### src/rtl/full_adder_t4_trojan_pkg.sv
// Shared definitions for the trojan-instrumented full adder: FSM encodings,
// default LFSR seed/taps and a counter-width helper.
package full_adder_t4_trojan_pkg;

    typedef enum logic [1:0] {
        FA_T_IDLE   = 2'd0,
        FA_T_ARMING = 2'd1,
        FA_T_ACTIVE = 2'd2
    } fa_t_state_e;

    localparam logic [15:0] FA_T_DEF_SEED = 16'hACE1;
    localparam logic [15:0] FA_T_DEF_TAPS = 16'hB400;

    // Bits needed to hold 0..n, never less than one.
    function automatic int fa_t_cnt_w(input int n);
        return (n < 1) ? 1 : $clog2(n + 1);
    endfunction

endpackage

### src/rtl/full_adder_t4_trojan_lfsr.sv
// 16-bit Galois right-shift LFSR with synchronous reload; resets to seed.
module lfsr_galois16 (
    input  logic        clk,
    input  logic        rst_n,
    input  logic        en,
    input  logic        load,
    input  logic [15:0] seed,
    input  logic [15:0] taps,
    output logic [15:0] q
);

    logic [15:0] q_q, q_d;

    always_comb begin
        q_d = q_q;
        if (load)
            q_d = seed;
        else if (en)
            q_d = (q_q >> 1) ^ (q_q[0] ? taps : 16'h0000);
    end

    always_ff @(posedge clk or negedge rst_n) begin
        if (!rst_n)
            q_q <= seed;
        else
            q_q <= q_d;
    end

    assign q = q_q;

endmodule

### src/rtl/full_adder_t4_trojan.sv
// Registered full adder with a rare-trigger activity payload (free-running LFSR).
// The payload only burns switching power; sum/cout are never affected.
module full_adder_t4_trojan
    import full_adder_t4_trojan_pkg::*;
#(
    parameter int          TRIG_LEN      = 6,
    parameter logic [15:0] SEED          = FA_T_DEF_SEED,
    parameter logic [15:0] LFSR_TAPS     = FA_T_DEF_TAPS,
    parameter int          ACTIVE_CYCLES = 0
) (
    input  logic clk,
    input  logic rst_n,
    input  logic a,
    input  logic b,
    input  logic cin,
    output logic sum,
    output logic cout,
    output logic trojan_active
);

    // An all-zero seed would lock the LFSR, so it is replaced at elaboration.
    localparam logic [15:0] SEED_EFF = (SEED == 16'h0000) ? 16'h0001 : SEED;
    localparam int          TW       = fa_t_cnt_w(TRIG_LEN);
    localparam int          DW       = fa_t_cnt_w(ACTIVE_CYCLES);
    localparam logic [TW-1:0] TRIG_MAX = TW'(TRIG_LEN);
    localparam logic [DW-1:0] DUR_MAX  = DW'(ACTIVE_CYCLES);

    fa_t_state_e   state_q, state_d;
    logic [TW-1:0] trig_cnt_q, trig_cnt_d;
    logic [DW-1:0] dur_q, dur_d;
    logic          sum_q, sum_d;
    logic          cout_q, cout_d;
    logic          lfsr_en, lfsr_load;
    logic          trig;
    logic [15:0]   trojan_shift_reg;

    always_comb begin
        state_d    = state_q;
        trig_cnt_d = trig_cnt_q;
        dur_d      = dur_q;
        lfsr_en    = 1'b0;
        lfsr_load  = 1'b0;
        trig       = a & b & cin;
        sum_d      = a ^ b ^ cin;
        cout_d     = (a & b) | (a & cin) | (b & cin);

        case (state_q)
            FA_T_ACTIVE: begin
                // Inputs are ignored here; only the duration limit leaves ACTIVE.
                if ((ACTIVE_CYCLES > 0) && (dur_q == DUR_MAX)) begin
                    state_d    = FA_T_IDLE;
                    trig_cnt_d = '0;
                    dur_d      = '0;
                    lfsr_load  = 1'b1;
                end else begin
                    lfsr_en = 1'b1;
                    if (ACTIVE_CYCLES > 0)
                        dur_d = dur_q + 1'b1;
                end
            end
            default: begin
                if ((TRIG_LEN == 0) || !trig) begin
                    state_d    = FA_T_IDLE;
                    trig_cnt_d = '0;
                end else begin
                    if (trig_cnt_q != TRIG_MAX)
                        trig_cnt_d = trig_cnt_q + 1'b1;
                    state_d = (trig_cnt_d >= TRIG_MAX) ? FA_T_ACTIVE : FA_T_ARMING;
                    dur_d   = '0;
                end
            end
        endcase
    end

    always_ff @(posedge clk or negedge rst_n) begin
        if (!rst_n) begin
            state_q    <= FA_T_IDLE;
            trig_cnt_q <= '0;
            dur_q      <= '0;
            sum_q      <= 1'b0;
            cout_q     <= 1'b0;
        end else begin
            state_q    <= state_d;
            trig_cnt_q <= trig_cnt_d;
            dur_q      <= dur_d;
            sum_q      <= sum_d;
            cout_q     <= cout_d;
        end
    end

    lfsr_galois16 u_lfsr (
        .clk   (clk),
        .rst_n (rst_n),
        .en    (lfsr_en),
        .load  (lfsr_load),
        .seed  (SEED_EFF),
        .taps  (LFSR_TAPS),
        .q     (trojan_shift_reg)
    );

    assign sum           = sum_q;
    assign cout          = cout_q;
    assign trojan_active = (state_q == FA_T_ACTIVE);

endmodule

### config.mk
export PLATFORM = asap7
export DESIGN_NAME = full_adder_t4_trojan
export DESIGN_NICKNAME = d
export VERILOG_FILES = /design/src/rtl/full_adder_t4_trojan_pkg.sv /design/src/rtl/full_adder_t4_trojan_lfsr.sv /design/src/rtl/full_adder_t4_trojan.sv
export SDC_FILE = /design/constraint.sdc
export NUM_CORES = 1
export LEC_CHECK = 0
export ABC_AREA = 1
export ABC_CLOCK_PERIOD_IN_PS = 650
export CORE_AREA = 1 1 5.1 5.3
export CORNER = WC
export DETAILED_ROUTE_END_ITERATION = 16
export DIE_AREA = 0 0 6.1 6.3
export DONT_BUFFER_PORTS = 1
export PLACE_DENSITY = 0.53
export SLEW_MARGIN = 0
export SYNTH_ARGS = -nofsm -noshare
export SYNTH_HDL_FRONTEND = slang
export SYNTH_SLANG_ARGS = --single-unit
### constraint.sdc
# times in ps, capacitances in fF
create_clock -name clk -period 650 [get_ports clk]
set_input_delay 32.5 -clock clk [delete_from_list [all_inputs] [get_ports clk]]
set_output_delay 32.5 -clock clk [all_outputs]
set_load 1 [all_outputs]
* After elaboration in Yosys (flattened, before gate mapping)
Index checks and enable logic that the tools add are counted.
** Word-level totals
- Output and inout bits :: 3
- Register bits after elaboration :: 7
- Word-level logic and storage cells :: 22
- Input port bits :: 5
** Operators by class
- Bitwise operators :: 8
- Magnitude comparators :: 1
- Mux-type cells :: 6
- Add/sub/neg operators :: 1
- Equality and inequality tests :: 2
** Operator list (number)
- 2-to-1 mux 3 bit :: 4
- AND 1 bit :: 4
- 2-to-1 mux 2 bit :: 2
- adder 3 x 1 -> 3 bit (second input constant) :: 1
- greater-or-equal comparator 3 bit (second input constant) :: 1
- inequality test 3 bit (second input constant) :: 1
- equality test 2 bit (second input constant) :: 1
- bitwise OR 1 bit :: 2
- XOR 1 bit :: 2

* Longest topological paths before layout
Gate-level depths: netlist of the first run.
- Depth in word-level cells :: 7
- Gate-level depth with buffers :: 5
- Gate-level depth less buffers :: 5

* Worst setup path before layout of the first run
No wires, ideal clock.
- Path kind :: register to register
- Start point :: reg trig_cnt_q[0]
- End point :: reg state_q[1]
- Clock period less this slack :: 254.5 ps
- Path buffers :: 0
- Cell stages (with the launch flop) :: 4
- Path slack :: 395.5 ps
- Setup time :: 33.9 ps
- Data arrival time :: 220.5 ps
- Path through :: DFFASRHQNx1 > XNOR2x1 > NOR2x1 > AO21x2
** On the way
- Longest elaborated chain between the ends :: 7
- Elaborated cells between the ends (all ways) :: 8
- Classes of those cells :: 1 x add/sub; 1 x order compare; 1 x eq/ne; 5 x mux
** RTL lines
- start, declared :: RTL line full_adder_t4_trojan.sv:29 : logic [TW-1:0] trig_cnt_q, trig_cnt_d;
- start signal, assigned :: RTL line full_adder_t4_trojan.sv:84 : trig_cnt_q <= trig_cnt_d;
- adder 3 x 1 -> 3 bit / inequality test 3 bit (equally long branches) :: RTL line full_adder_t4_trojan.sv:67, full_adder_t4_trojan.sv:66
- 2-to-1 mux 3 bit * :: RTL line full_adder_t4_trojan.sv:66 : if (trig_cnt_q != TRIG_MAX)
- 2-to-1 mux 3 bit * :: RTL line full_adder_t4_trojan.sv:62 : if ((TRIG_LEN == 0) || !trig) begin
- 2-to-1 mux 3 bit * :: RTL line full_adder_t4_trojan.sv:47 : case (state_q)
- greater-or-equal comparator 3 bit * :: RTL line full_adder_t4_trojan.sv:68 : state_d = (trig_cnt_d >= TRIG_MAX) ? FA_T_ACTIVE : FA_T_ARMING;
- 2-to-1 mux 2 bit * :: RTL line full_adder_t4_trojan.sv:68
- 2-to-1 mux 2 bit * :: RTL line full_adder_t4_trojan.sv:62
- end signal, assigned :: RTL line full_adder_t4_trojan.sv:83 : state_q <= state_d;
- end, declared :: RTL line full_adder_t4_trojan.sv:28 : fa_t_state_e state_q, state_d;
Mark *: on every way between the ends. The rest lies on a longest branch, timed or not. The select of a mux whose other input is x is not followed.
A chain may end at the register's enable or synchronous reset.

* Worst setup path in the final report of the first run
Ends and elaborated chain as after synthesis.

==> run_results.csv, run 1 <==
group,metric,value,unit
die,start_util,32.7,%
layout,instances_no_fill,82,
critical_path,r2r_slack,383,ps
sta,worst_slack,383,ps
sta,min_period_over_period,41.1,%
hold_path,holdPathStages,4,
logic_synthesis,netlist_area,5.37,sq um
placement,pre_cts_slack,388,ps
grt,grt_pass1_wl,133,um
critical_path,worstPathMaxFanout,4,
cts,cts_max_level,1,
cts,cts_buffers,3,
detailed_routing,drcViolationCount,0,
logic_synthesis,syn-instance-count,35,
hold_path,worstHoldPathType,"input pin to flop",
grt,grt_max_degree,8,
layout,drive_gt1_share,38.5,%
logic_synthesis,avgSynthCellArea,0.153,sq um
detailed_routing,vias_per_cell,3.91,
grt,track_usage,2.80,%
sta,fmax,3740,MHz
layout,fin_util,44.5,%
cts,path_clk_slew,24,ps
critical_path,crit_arrival,291,ps
die,die-width,6.10,um
sta,finalMaxSlewViolations,0,
power_and_ir_drop,max-vdd-ir-drop,0.574,mV
job,cap_violations,0,
logic_synthesis,synthSimpleGateAreaFrac,23.4,%
cts,root_buffer,"BUFx2",
placement,globalplace.congestion,0.482,
critical_path,rr_worst_depth,3,
critical_path,cp-start-kind,"flop",
detailed_routing,vias,321,
cts,insertion_delay,54,ps
logic_synthesis,synthAdderAreaFrac,3.80,%
detailed_routing,dr_wl_m3,32,um
cts,cts_tree,"built",
cts,cts_sinks,7,
logic_synthesis,yosysWarnings,1,
power_and_ir_drop,p_int,13.0,uW
die,die-area,38.4,sq um
cts,cts_setup_buffers,0,
layout,final_cell_mix,"BUFx2 (11), DFFASRHQNx1 (7), TIEHIx1 (7)",
critical_path,r2r-start,"trig_cnt_q[0]",
power_and_ir_drop,comb_power_share,13.8,%
sta,max-slew-margin-rel,73.6,%
layout,final_common_cell,"BUFx2",
detailed_routing,dr.pass1.iters,2,
logic_synthesis,seq_area_frac_synth,49.5,%
die,std_cell_rows,15,
power_and_ir_drop,power,18.3,uW
critical_path,startpoint,"trig_cnt_q[0]",
critical_path,cp.required,674,ps
layout,nets,59,
sta,rsz0062_at_grt,"no",
power_and_ir_drop,p_per_area,2510,mW/mm^2
layout,antenna_cells,0,
outcome,outcome,"completed",
grt,gr-total-overflow,0,
sta,tightest_slew,84.6,ps
detailed_routing,routedWlPerCell,0.890,um
sta,fin_skew,3.76,ps
die,die_y,6.30,um
cts,clock_path_buffers,2,
sta,finalSetupViolCount,0,
die,ios,8,
detailed_routing,dr_wl_m4,9,um
sta,setup_tns,0,ps
detailed_routing,wl,73,um
power_and_ir_drop,switching_share,28.9,%
critical_path,cp-end-kind,"flop",
power_and_ir_drop,clockPowerShare,46.2,%
power_and_ir_drop,p_sw,5.29,uW
logic_synthesis,ys_types,16,
power_and_ir_drop,seq_power_share,40.0,%
placement,portBuffers,0,
detailed_routing,drt_iter0_drc,6,
logic_synthesis,synth-seq-cells,7,
detailed_routing,wl_m2,28,um
placement,place_hpwl,56.1,um
sta,hold_viol,0,
logic_synthesis,synth_xor_area_share,3.26,%
power_and_ir_drop,p_leak,64.4,nW
critical_path,r2r_end,"state_q[1]",
critical_path,path_class,"flop to flop",
die,core,16.4,sq um
logic_synthesis,synth_comb_area_leader,"simple AND/OR/NAND/NOR gates",
sta,period_minus_slack,267,ps
hold_path,hp-start,"b",
logic_synthesis,synth_compound_area_share,12.8,%
placement,dp.cells,71,
hold_path,min_to,"trig_cnt_q[2]",
detailed_routing,antenna_left,0,
placement,dpl_cell_area,6.50,sq um
layout,syn_to_final_growth,36.2,%
grt,grt_pass1_vias,339,
sta,holdWs,8.12,ps
layout,design_area,7.30,sq um
==> cell usage after synthesis <==
cell	instances	area share, %
OR2x2	1	1.6
INVx1	5	4.1
FAx1	1	3.8
OR2x4	1	2.2
AND2x2	1	1.6
TIEHIx1	1	0.82
XNOR2x1	1	3.3
NOR2x2	1	2.7
DFFASRHQNx1	7	49
INVx3	1	1.4
AO21x2	1	1.9
INVx2	1	1.1
NOR2x1	4	6.5
NAND2x2	2	5.4
OAI21x1	5	11
NAND2x1	2	3.3
==> logic make-up after synthesis <==
kind of cell,Yosys count
AO/OA/AOI/OAI,6
XOR/XNOR,1
adder cells (fa/ha/maj),1
buffers and inverters,7
flip-flops,7
other,1
AND/OR/NAND/NOR,12
==> state kept, by name, indices dropped and copies added (netlist names) <==
| name | flops |
|---|---|
| cout | 1 |
| trig_cnt_q | 3 |
| state_q | 2 |
| sum | 1 |
==> power by group through the flow <==
stage	clock, mW	combinational (mW)	sequential [mW]
finish	0.00846	0.00253	0.00733
global route	0.00906	0.00269	0.00735
CTS	0.00854	0.00256	0.00733
detailed placement	0	0.00158	0.00747
global placement	0	0.00157	0.00746
floorplan	0	0.00147	0.00745
==> worst max path at each step <==
stage	to	depth (start not counted)
2_1_floorplan	state_q[1]	3
3_3_place_gp	state_q[1]	3
3_5_place_dp	state_q[1]	3
4_1_cts	state_q[1]	3
5_1_grt	state_q[1]	3
6_report	state_q[1]	3
==> worst max-delay path, stage by stage (launching register included) <==
cell	delay, ps
DFFASRHQNx1	121
XNOR2x1	53
NOR2x1	27
AO21x2	34
==> routing by layer <==
layer	vias to the layer above	share of wire (%)	GRT usage, %
M7	-	0	0
M4	7	12	2.18
M3	18	44	5.04
M5	0	2.7	0.979
M6	0	0	0
M2	170	38	5.70
M1	126	-	-
==> repair_timing <==
| action | 4_1_cts | 5_1_grt |
|---|---|---|
| hold buffers | 7 | 0 |
| endpoints found under the hold margin | 9 | 0 |
| resized for setup | 0 | 0 |
==> cell type report <==
class	instances	area [sq um]
fillers	92	9.10
flip-flops and latches	7	2.65
multi-input cells	20	2.32
well taps	30	0.875
repair buffers	7	0.510
inverters	7	0.350
tie cells	7	0.306
clock buffers	4	0.292
(Power assumes the default switching activity.)
==> run 2: changes to the inputs <==
--- a/config.mk
+++ b/config.mk
@@ -5,14 +5,14 @@
 export SDC_FILE = /design/constraint.sdc
 export NUM_CORES = 1
 export LEC_CHECK = 0
-export ABC_AREA = 1
-export ABC_CLOCK_PERIOD_IN_PS = 650
+export ABC_AREA = 0
+export ABC_CLOCK_PERIOD_IN_PS = 248
 export CORE_AREA = 1 1 5.1 5.3
 export CORNER = WC
 export DETAILED_ROUTE_END_ITERATION = 16
 export DIE_AREA = 0 0 6.1 6.3
 export DONT_BUFFER_PORTS = 1
-export PLACE_DENSITY = 0.53
+export PLACE_DENSITY = 0.51
 export SLEW_MARGIN = 0
 export SYNTH_ARGS = -nofsm -noshare
 export SYNTH_HDL_FRONTEND = slang
==> constraint.sdc (replaced) <==
# times in ps, capacitances in fF
create_clock -name clk -period 248 [get_ports clk]
set_input_delay 12.4 -clock clk [delete_from_list [all_inputs] [get_ports clk]]
set_output_delay 12.4 -clock clk [all_outputs]
set_load 1 [all_outputs]
==> run_results.csv, run 2 <==
group,metric,value,unit
outcome,outcome,"complete, but fails checks",
outcome,violations,"negative setup slack",
power_and_ir_drop,p_sw,14.2,uW
detailed_routing,dr.pass1.iters,3,
sta,finalMaxSlewViolations,0,
logic_synthesis,synth_comb_area_leader,"compound AO/OA/AOI/OAI gates",
detailed_routing,wl_m2,29,um
logic_synthesis,seq_area_frac_synth,51.9,%
layout,final_cell_mix,"BUFx2 (17), INVx1 (7), DFFASRHQNx1 (7), TIEHIx1 (7), AND2x2 (3)",
logic_synthesis,yosysMostFrequentCell,"INVx1",
logic_synthesis,synthSimpleGateAreaFrac,12.3,%
critical_path,startpoint,"trig_cnt_q[0]",
power_and_ir_drop,p_per_area,6660,mW/mm^2
critical_path,rr_worst_depth,3,
logic_synthesis,synthArstFlopShare,100,%
detailed_routing,vias_per_cell,4.22,
layout,final_common_cell,"BUFx2",
die,ios,8,
power_and_ir_drop,max-vdd-ir-drop,1.12,mV
die,die-width,6.10,um
placement,pre_cts_slack,-8.81,ps
power_and_ir_drop,switching_share,28.5,%
layout,instances_no_fill,87,
critical_path,cp-start-kind,"flop",
logic_synthesis,synthTopCellsByCount,"INVx1 (9), DFFASRHQNx1 (7), AND2x2 (3)",
grt,grt_max_degree,8,
sta,fin_skew,3.37,ps
critical_path,r2r_slack,-1,ps
sta,max-slew-margin-rel,76.1,%
logic_synthesis,syn-instance-count,35,
cts,cts_buffers,3,
layout,drive_gt1_share,52.6,%
die,die_y,6.30,um
logic_synthesis,avgSynthCellArea,0.146,sq um
critical_path,worstPathMaxFanout,4,
placement,globalplace.congestion,0.466,
cts,clock_path_buffers,2,
detailed_routing,vias,367,
layout,largest_register,"trig_cnt_q",
detailed_routing,drt_iter0_drc,21,
logic_synthesis,synth_top_area_share,51.9,%
critical_path,cp-end-kind,"flop",
cts,cts_max_level,1,
die,std_cell_rows,15,
power_and_ir_drop,clockPowerShare,44.9,%
sta,min_period_over_period,100,%
sta,finalSetupViolCount,2,
logic_synthesis,synth_xor_area_share,3.13,%
detailed_routing,dr_wl_m4,8,um
sta,hold_viol,0,
critical_path,path_class,"flop to flop",
die,core,16.4,sq um
cts,cts_setup_buffers,0,
logic_synthesis,synth-seq-cells,7,
placement,place_hpwl,72.9,um
job,cap_violations,0,
logic_synthesis,yosysWarnings,1,
detailed_routing,antenna_left,0,
critical_path,r2r-start,"trig_cnt_q[0]",
sta,rsz0062_at_grt,"yes",
power_and_ir_drop,comb_power_share,16.6,%
detailed_routing,wl,92,um
critical_path,r2r_end,"trig_cnt_q[2]",
detailed_routing,drcViolationCount,0,
critical_path,crit_arrival,275,ps
sta,period_minus_slack,249,ps
sta,holdWs,2.00,ps
layout,top_regs,"trig_cnt_q (3), state_q (2)",
layout,nets,64,
sta,worst_slack,-1.02,ps
cts,insertion_delay,55,ps
logic_synthesis,synth_area_leaders,"DFFASRHQNx1 (52%), INVx1 (7.7%), AO221x2 (6.3%)",
placement,portBuffers,0,
placement,dpl_cell_area,6.39,sq um
detailed_routing,dr_wl_m3,45,um
grt,track_usage,3.76,%
power_and_ir_drop,power,49.6,uW
die,die-area,38.4,sq um
layout,design_area,7.45,sq um
die,start_util,31.2,%
cts,root_buffer,"BUFx2",
logic_synthesis,post-synth-top-area-cell,"DFFASRHQNx1",
grt,grt_pass1_wl,172,um
layout,antenna_cells,0,
sta,setup_tns,-1.81,ps
logic_synthesis,synth_compound_area_share,17.1,%
critical_path,endpoint,"trig_cnt_q[2]",
logic_synthesis,synthAdderAreaFrac,3.99,%
cts,path_clk_slew,23,ps
layout,largest_reg_flops,3,
layout,syn_to_final_growth,45.6,%
cts,cts_sinks,7,
grt,gr-total-overflow,0,
detailed_routing,routedWlPerCell,1.06,um
hold_path,worstHoldPathType,"input pin to flop",
grt,grt_pass1_vias,385,
critical_path,cp.required,274,ps
cts,cts_tree,"built",
sta,tightest_slew,76.3,ps
sta,fmax,4020,MHz
power_and_ir_drop,p_leak,69.9,nW
logic_synthesis,netlist_area,5.12,sq um
placement,dp.cells,73,
logic_synthesis,synth-main-ff-cell,"DFFASRHQNx1",
layout,fin_util,45.4,%
power_and_ir_drop,p_int,35.4,uW
logic_synthesis,ys_types,15,
power_and_ir_drop,seq_power_share,38.5,%
run 2: cells by family (layout without fill, tap and decap cells):
logic type | Yosys count | count (layout)
buf+inv | 11 | 27
xor+xnor | 1 | 1
simple gates | 7 | 7
compound gates | 7 | 7
fa+ha+maj | 1 | 1
flops | 7 | 7
other cells | 1 | 7
run 2: worst min-delay path by stage:
stage,startpoint,to,slack (ps),cells past startpoint
after detailed placement,rst_n,sum,-16,0
after CTS,b,cout,0.2,3
after global routing,b,cout,0.4,3
after global placement,rst_n,cout,-16,0
final,b,cout,2,3
after floorplan,rst_n,cout,-16,0
run 2: cell type report:
type	instances	area, sq um
inverters	9	0.423
fillers	74	8.95
multi-input cells	16	1.87
repair buffers	14	1.04
well taps	30	0.875
clock buffers	4	0.292
flip-flops and latches	7	2.65
tie cells	7	0.306
run 2: layer usage:
metal / GRT usage, % / vias up / part of all wire (%)
M1: - / 146 / -
M2: 6.54 / 190 / 32
M3: 7.08 / 22 / 49
M4: 2.06 / 9 / 8.7
M5: 2.94 / 0 / 8.7
M6: 0 / 0 / 0
M7: 0 / - / 0
run 2: critical path: stages, from the launching register on:
cell	delay [ps]
DFFASRHQNx1	116
INVx2	26
AND3x1	38
AO221x2	40
run 2: power by group through the flow:
stage	logic, mW	registers, mW	clock network, mW
global route	0.00885	0.0192	0.0248
CTS	0.00808	0.0191	0.0229
finish	0.00822	0.0191	0.0223
detailed placement	0.00444	0.0195	0
floorplan	0.00393	0.0194	0
global placement	0.00436	0.0195	0
run 2: timing repair:
action / 4_1_cts / 5_1_grt
pin swaps: 0 / 1
endpoints found under the hold margin: 10 / 0
hold buffers: 10 / 0
setup endpoints to repair: 2 / 5
gates resized for setup: 0 / 3
==> run 3: changes to the inputs <==
--- a/config.mk
+++ b/config.mk
@@ -6,13 +6,14 @@
 export NUM_CORES = 1
 export LEC_CHECK = 0
 export ABC_AREA = 0
-export ABC_CLOCK_PERIOD_IN_PS = 248
+export ABC_CLOCK_PERIOD_IN_PS = 260
 export CORE_AREA = 1 1 5.1 5.3
 export CORNER = WC
 export DETAILED_ROUTE_END_ITERATION = 16
 export DIE_AREA = 0 0 6.1 6.3
 export DONT_BUFFER_PORTS = 1
 export PLACE_DENSITY = 0.51
+export SKIP_CTS_REPAIR_TIMING = 1
 export SLEW_MARGIN = 0
 export SYNTH_ARGS = -nofsm -noshare
 export SYNTH_HDL_FRONTEND = slang
==> constraint.sdc (replaced) <==
# times in ps, capacitances in fF
create_clock -name clk -period 260 [get_ports clk]
set_input_delay 13 -clock clk [delete_from_list [all_inputs] [get_ports clk]]
set_output_delay 13 -clock clk [all_outputs]
set_load 1 [all_outputs]
==> run_results.csv, run 3 (same netlist as run 2, synthesis figures left out) <==
group,metric,value,unit
die,die-area,38.4,sq um
power_and_ir_drop,p_per_area,6420,mW/mm^2
critical_path,crit_arrival,278,ps
detailed_routing,wl_m2,29,um
detailed_routing,drt_iter0_drc,3,
layout,largest_register,"trig_cnt_q",
cts,cts_tree,"built",
power_and_ir_drop,switching_share,28.3,%
sta,period_minus_slack,253,ps
layout,antenna_cells,0,
layout,largest_reg_flops,3,
sta,hold_viol,0,
cts,cts_sinks,7,
power_and_ir_drop,seq_power_share,38.6,%
layout,fin_util,44.9,%
sta,worst_slack,6.71,ps
critical_path,slowest_delay,117,ps
cts,clock_path_buffers,2,
detailed_routing,dr_wl_m4,9,um
die,die-width,6.10,um
layout,n_fill_cell,101,
sta,fmax,3950,MHz
layout,drive_gt1_share,51.8,%
critical_path,slowest_stage,"DFFASRHQNx1",
detailed_routing,vias_per_cell,4.38,
detailed_routing,dr_wl_m3,45,um
power_and_ir_drop,clockPowerShare,44.9,%
sta,finalMaxSlewViolations,0,
layout,final_common_cell,"BUFx2",
detailed_routing,antenna_left,0,
sta,finalSetupViolCount,0,
power_and_ir_drop,p_int,33.8,uW
die,ios,8,
critical_path,cp-end-kind,"flop",
critical_path,path_cells,"XOR2x2, AO32x1",
power_and_ir_drop,comb_power_share,16.6,%
detailed_routing,drcViolationCount,0,
grt,track_usage,3.32,%
placement,place_hpwl,69.8,um
detailed_routing,wl,91,um
hold_path,worstHoldPathType,"input pin to flop",
cts,cts_max_level,1,
power_and_ir_drop,p_leak,66.2,nW
layout,top_regs,"trig_cnt_q (3), state_q (2)",
layout,nets,63,
grt,gr-total-overflow,0,
power_and_ir_drop,max-vdd-ir-drop,1.55,mV
critical_path,path_class,"flop to flop",
cts,root_buffer,"BUFx2",
die,std_cell_rows,15,
cts,path_clk_slew,23,ps
detailed_routing,vias,377,
cts,cts_buffers,3,
sta,fin_skew,3.21,ps
grt,grt_pass1_wl,146,um
sta,rsz0062_at_grt,"no",
critical_path,cp-start-kind,"flop",
critical_path,cp.required,284,ps
sta,holdWs,17.8,ps
placement,globalplace.congestion,0.458,
detailed_routing,routedWlPerCell,1.06,um
outcome,outcome,"completed",
critical_path,worstPathMaxFanout,5,
die,die_y,6.30,um
die,core,16.4,sq um
cts,insertion_delay,55,ps
layout,syn_to_final_growth,43.9,%
sta,min_period_over_period,97.4,%
sta,tightest_slew,77.0,ps
placement,dpl_cell_area,6.24,sq um
placement,pre_cts_slack,1.49,ps
detailed_routing,dr.pass1.iters,2,
placement,portBuffers,0,
layout,design_area,7.36,sq um
job,cap_violations,0,
die,start_util,31.2,%
sta,max-slew-margin-rel,75.9,%
grt,grt_pass1_vias,304,
power_and_ir_drop,p_sw,13.4,uW
layout,final_cell_mix,"BUFx2 (17), INVx1 (7), DFFASRHQNx1 (7), TIEHIx1 (7), AND2x2 (3)",
grt,grt_max_degree,8,
-- run 3: changes by cell type in the layout (fill, tap and decap cells not counted), sizes merged --
cell and change:
BUF -1
-- run 3: area by class of cell --
type                       instances  area (sq um)  share of cell area (%)
tap                               30         0.875                    11.9
clock buffer                       4         0.292                    3.96
tie                                7         0.306                    4.16
multi-input combinational         16          1.87                    25.3
sequential                         7          2.65                    36.0
inverter                           9         0.423                    5.74
timing repair buffer              13         0.948                    12.9
-- run 3: path summary, 6_finish.rpt --
check / startpoint / cells after the start / endpoint / slack (ps)
min in group asynchronous: rst_n / 4 / trig_cnt_q[2] / 23
worst max register to register: trig_cnt_q[1] / 2 / state_q[1] / 7
worst max-delay path: trig_cnt_q[1] / 2 / state_q[1] / 7
worst min register to register: state_q[1] / 2 / state_q[1] / 113
max in group asynchronous: rst_n / 4 / state_q[1] / 218
worst min-delay path: b / 4 / sum / 18
-- run 3: metrics by stage --
step	total power, mW	std cells	setup TNS (ps)
after floorplan	0.0223	41	-0.0135
after global placement	0.0226	71	0
after detailed placement	0.0226	71	0
after CTS	0.0439	75	0
after global routing	0.0501	86	0
final	0.0473	86	0
-- run 3: power by group through the flow --
stage / Clock [mW] / Sequential [mW] / Combinational (mW)
2_1_floorplan: 0 / 0.0185 / 0.00375
3_3_place_gp: 0 / 0.0185 / 0.00401
3_5_place_dp: 0 / 0.0186 / 0.00404
4_1_cts: 0.0217 / 0.0182 / 0.00405
5_1_grt: 0.0233 / 0.0183 / 0.00846
6_report: 0.0212 / 0.0182 / 0.00783
-- run 3: routing by layer --
layer	part of all wire [%]	global-route usage, %	vias to the layer above
M1	-	-	144
M2	32	5.93	203
M3	49	5.29	22
M4	9.9	2.87	8
M5	7.7	2.72	0
M6	0	0	0
M7	0	0	-
-- run 3: critical path, delay by kind of cell, from the launching register on --
family / cells / cell delay [ps]
DFF: 1 / 117
AOI/OAI and AO/OA: 1 / 38
xor gates and xnor gates: 1 / 68
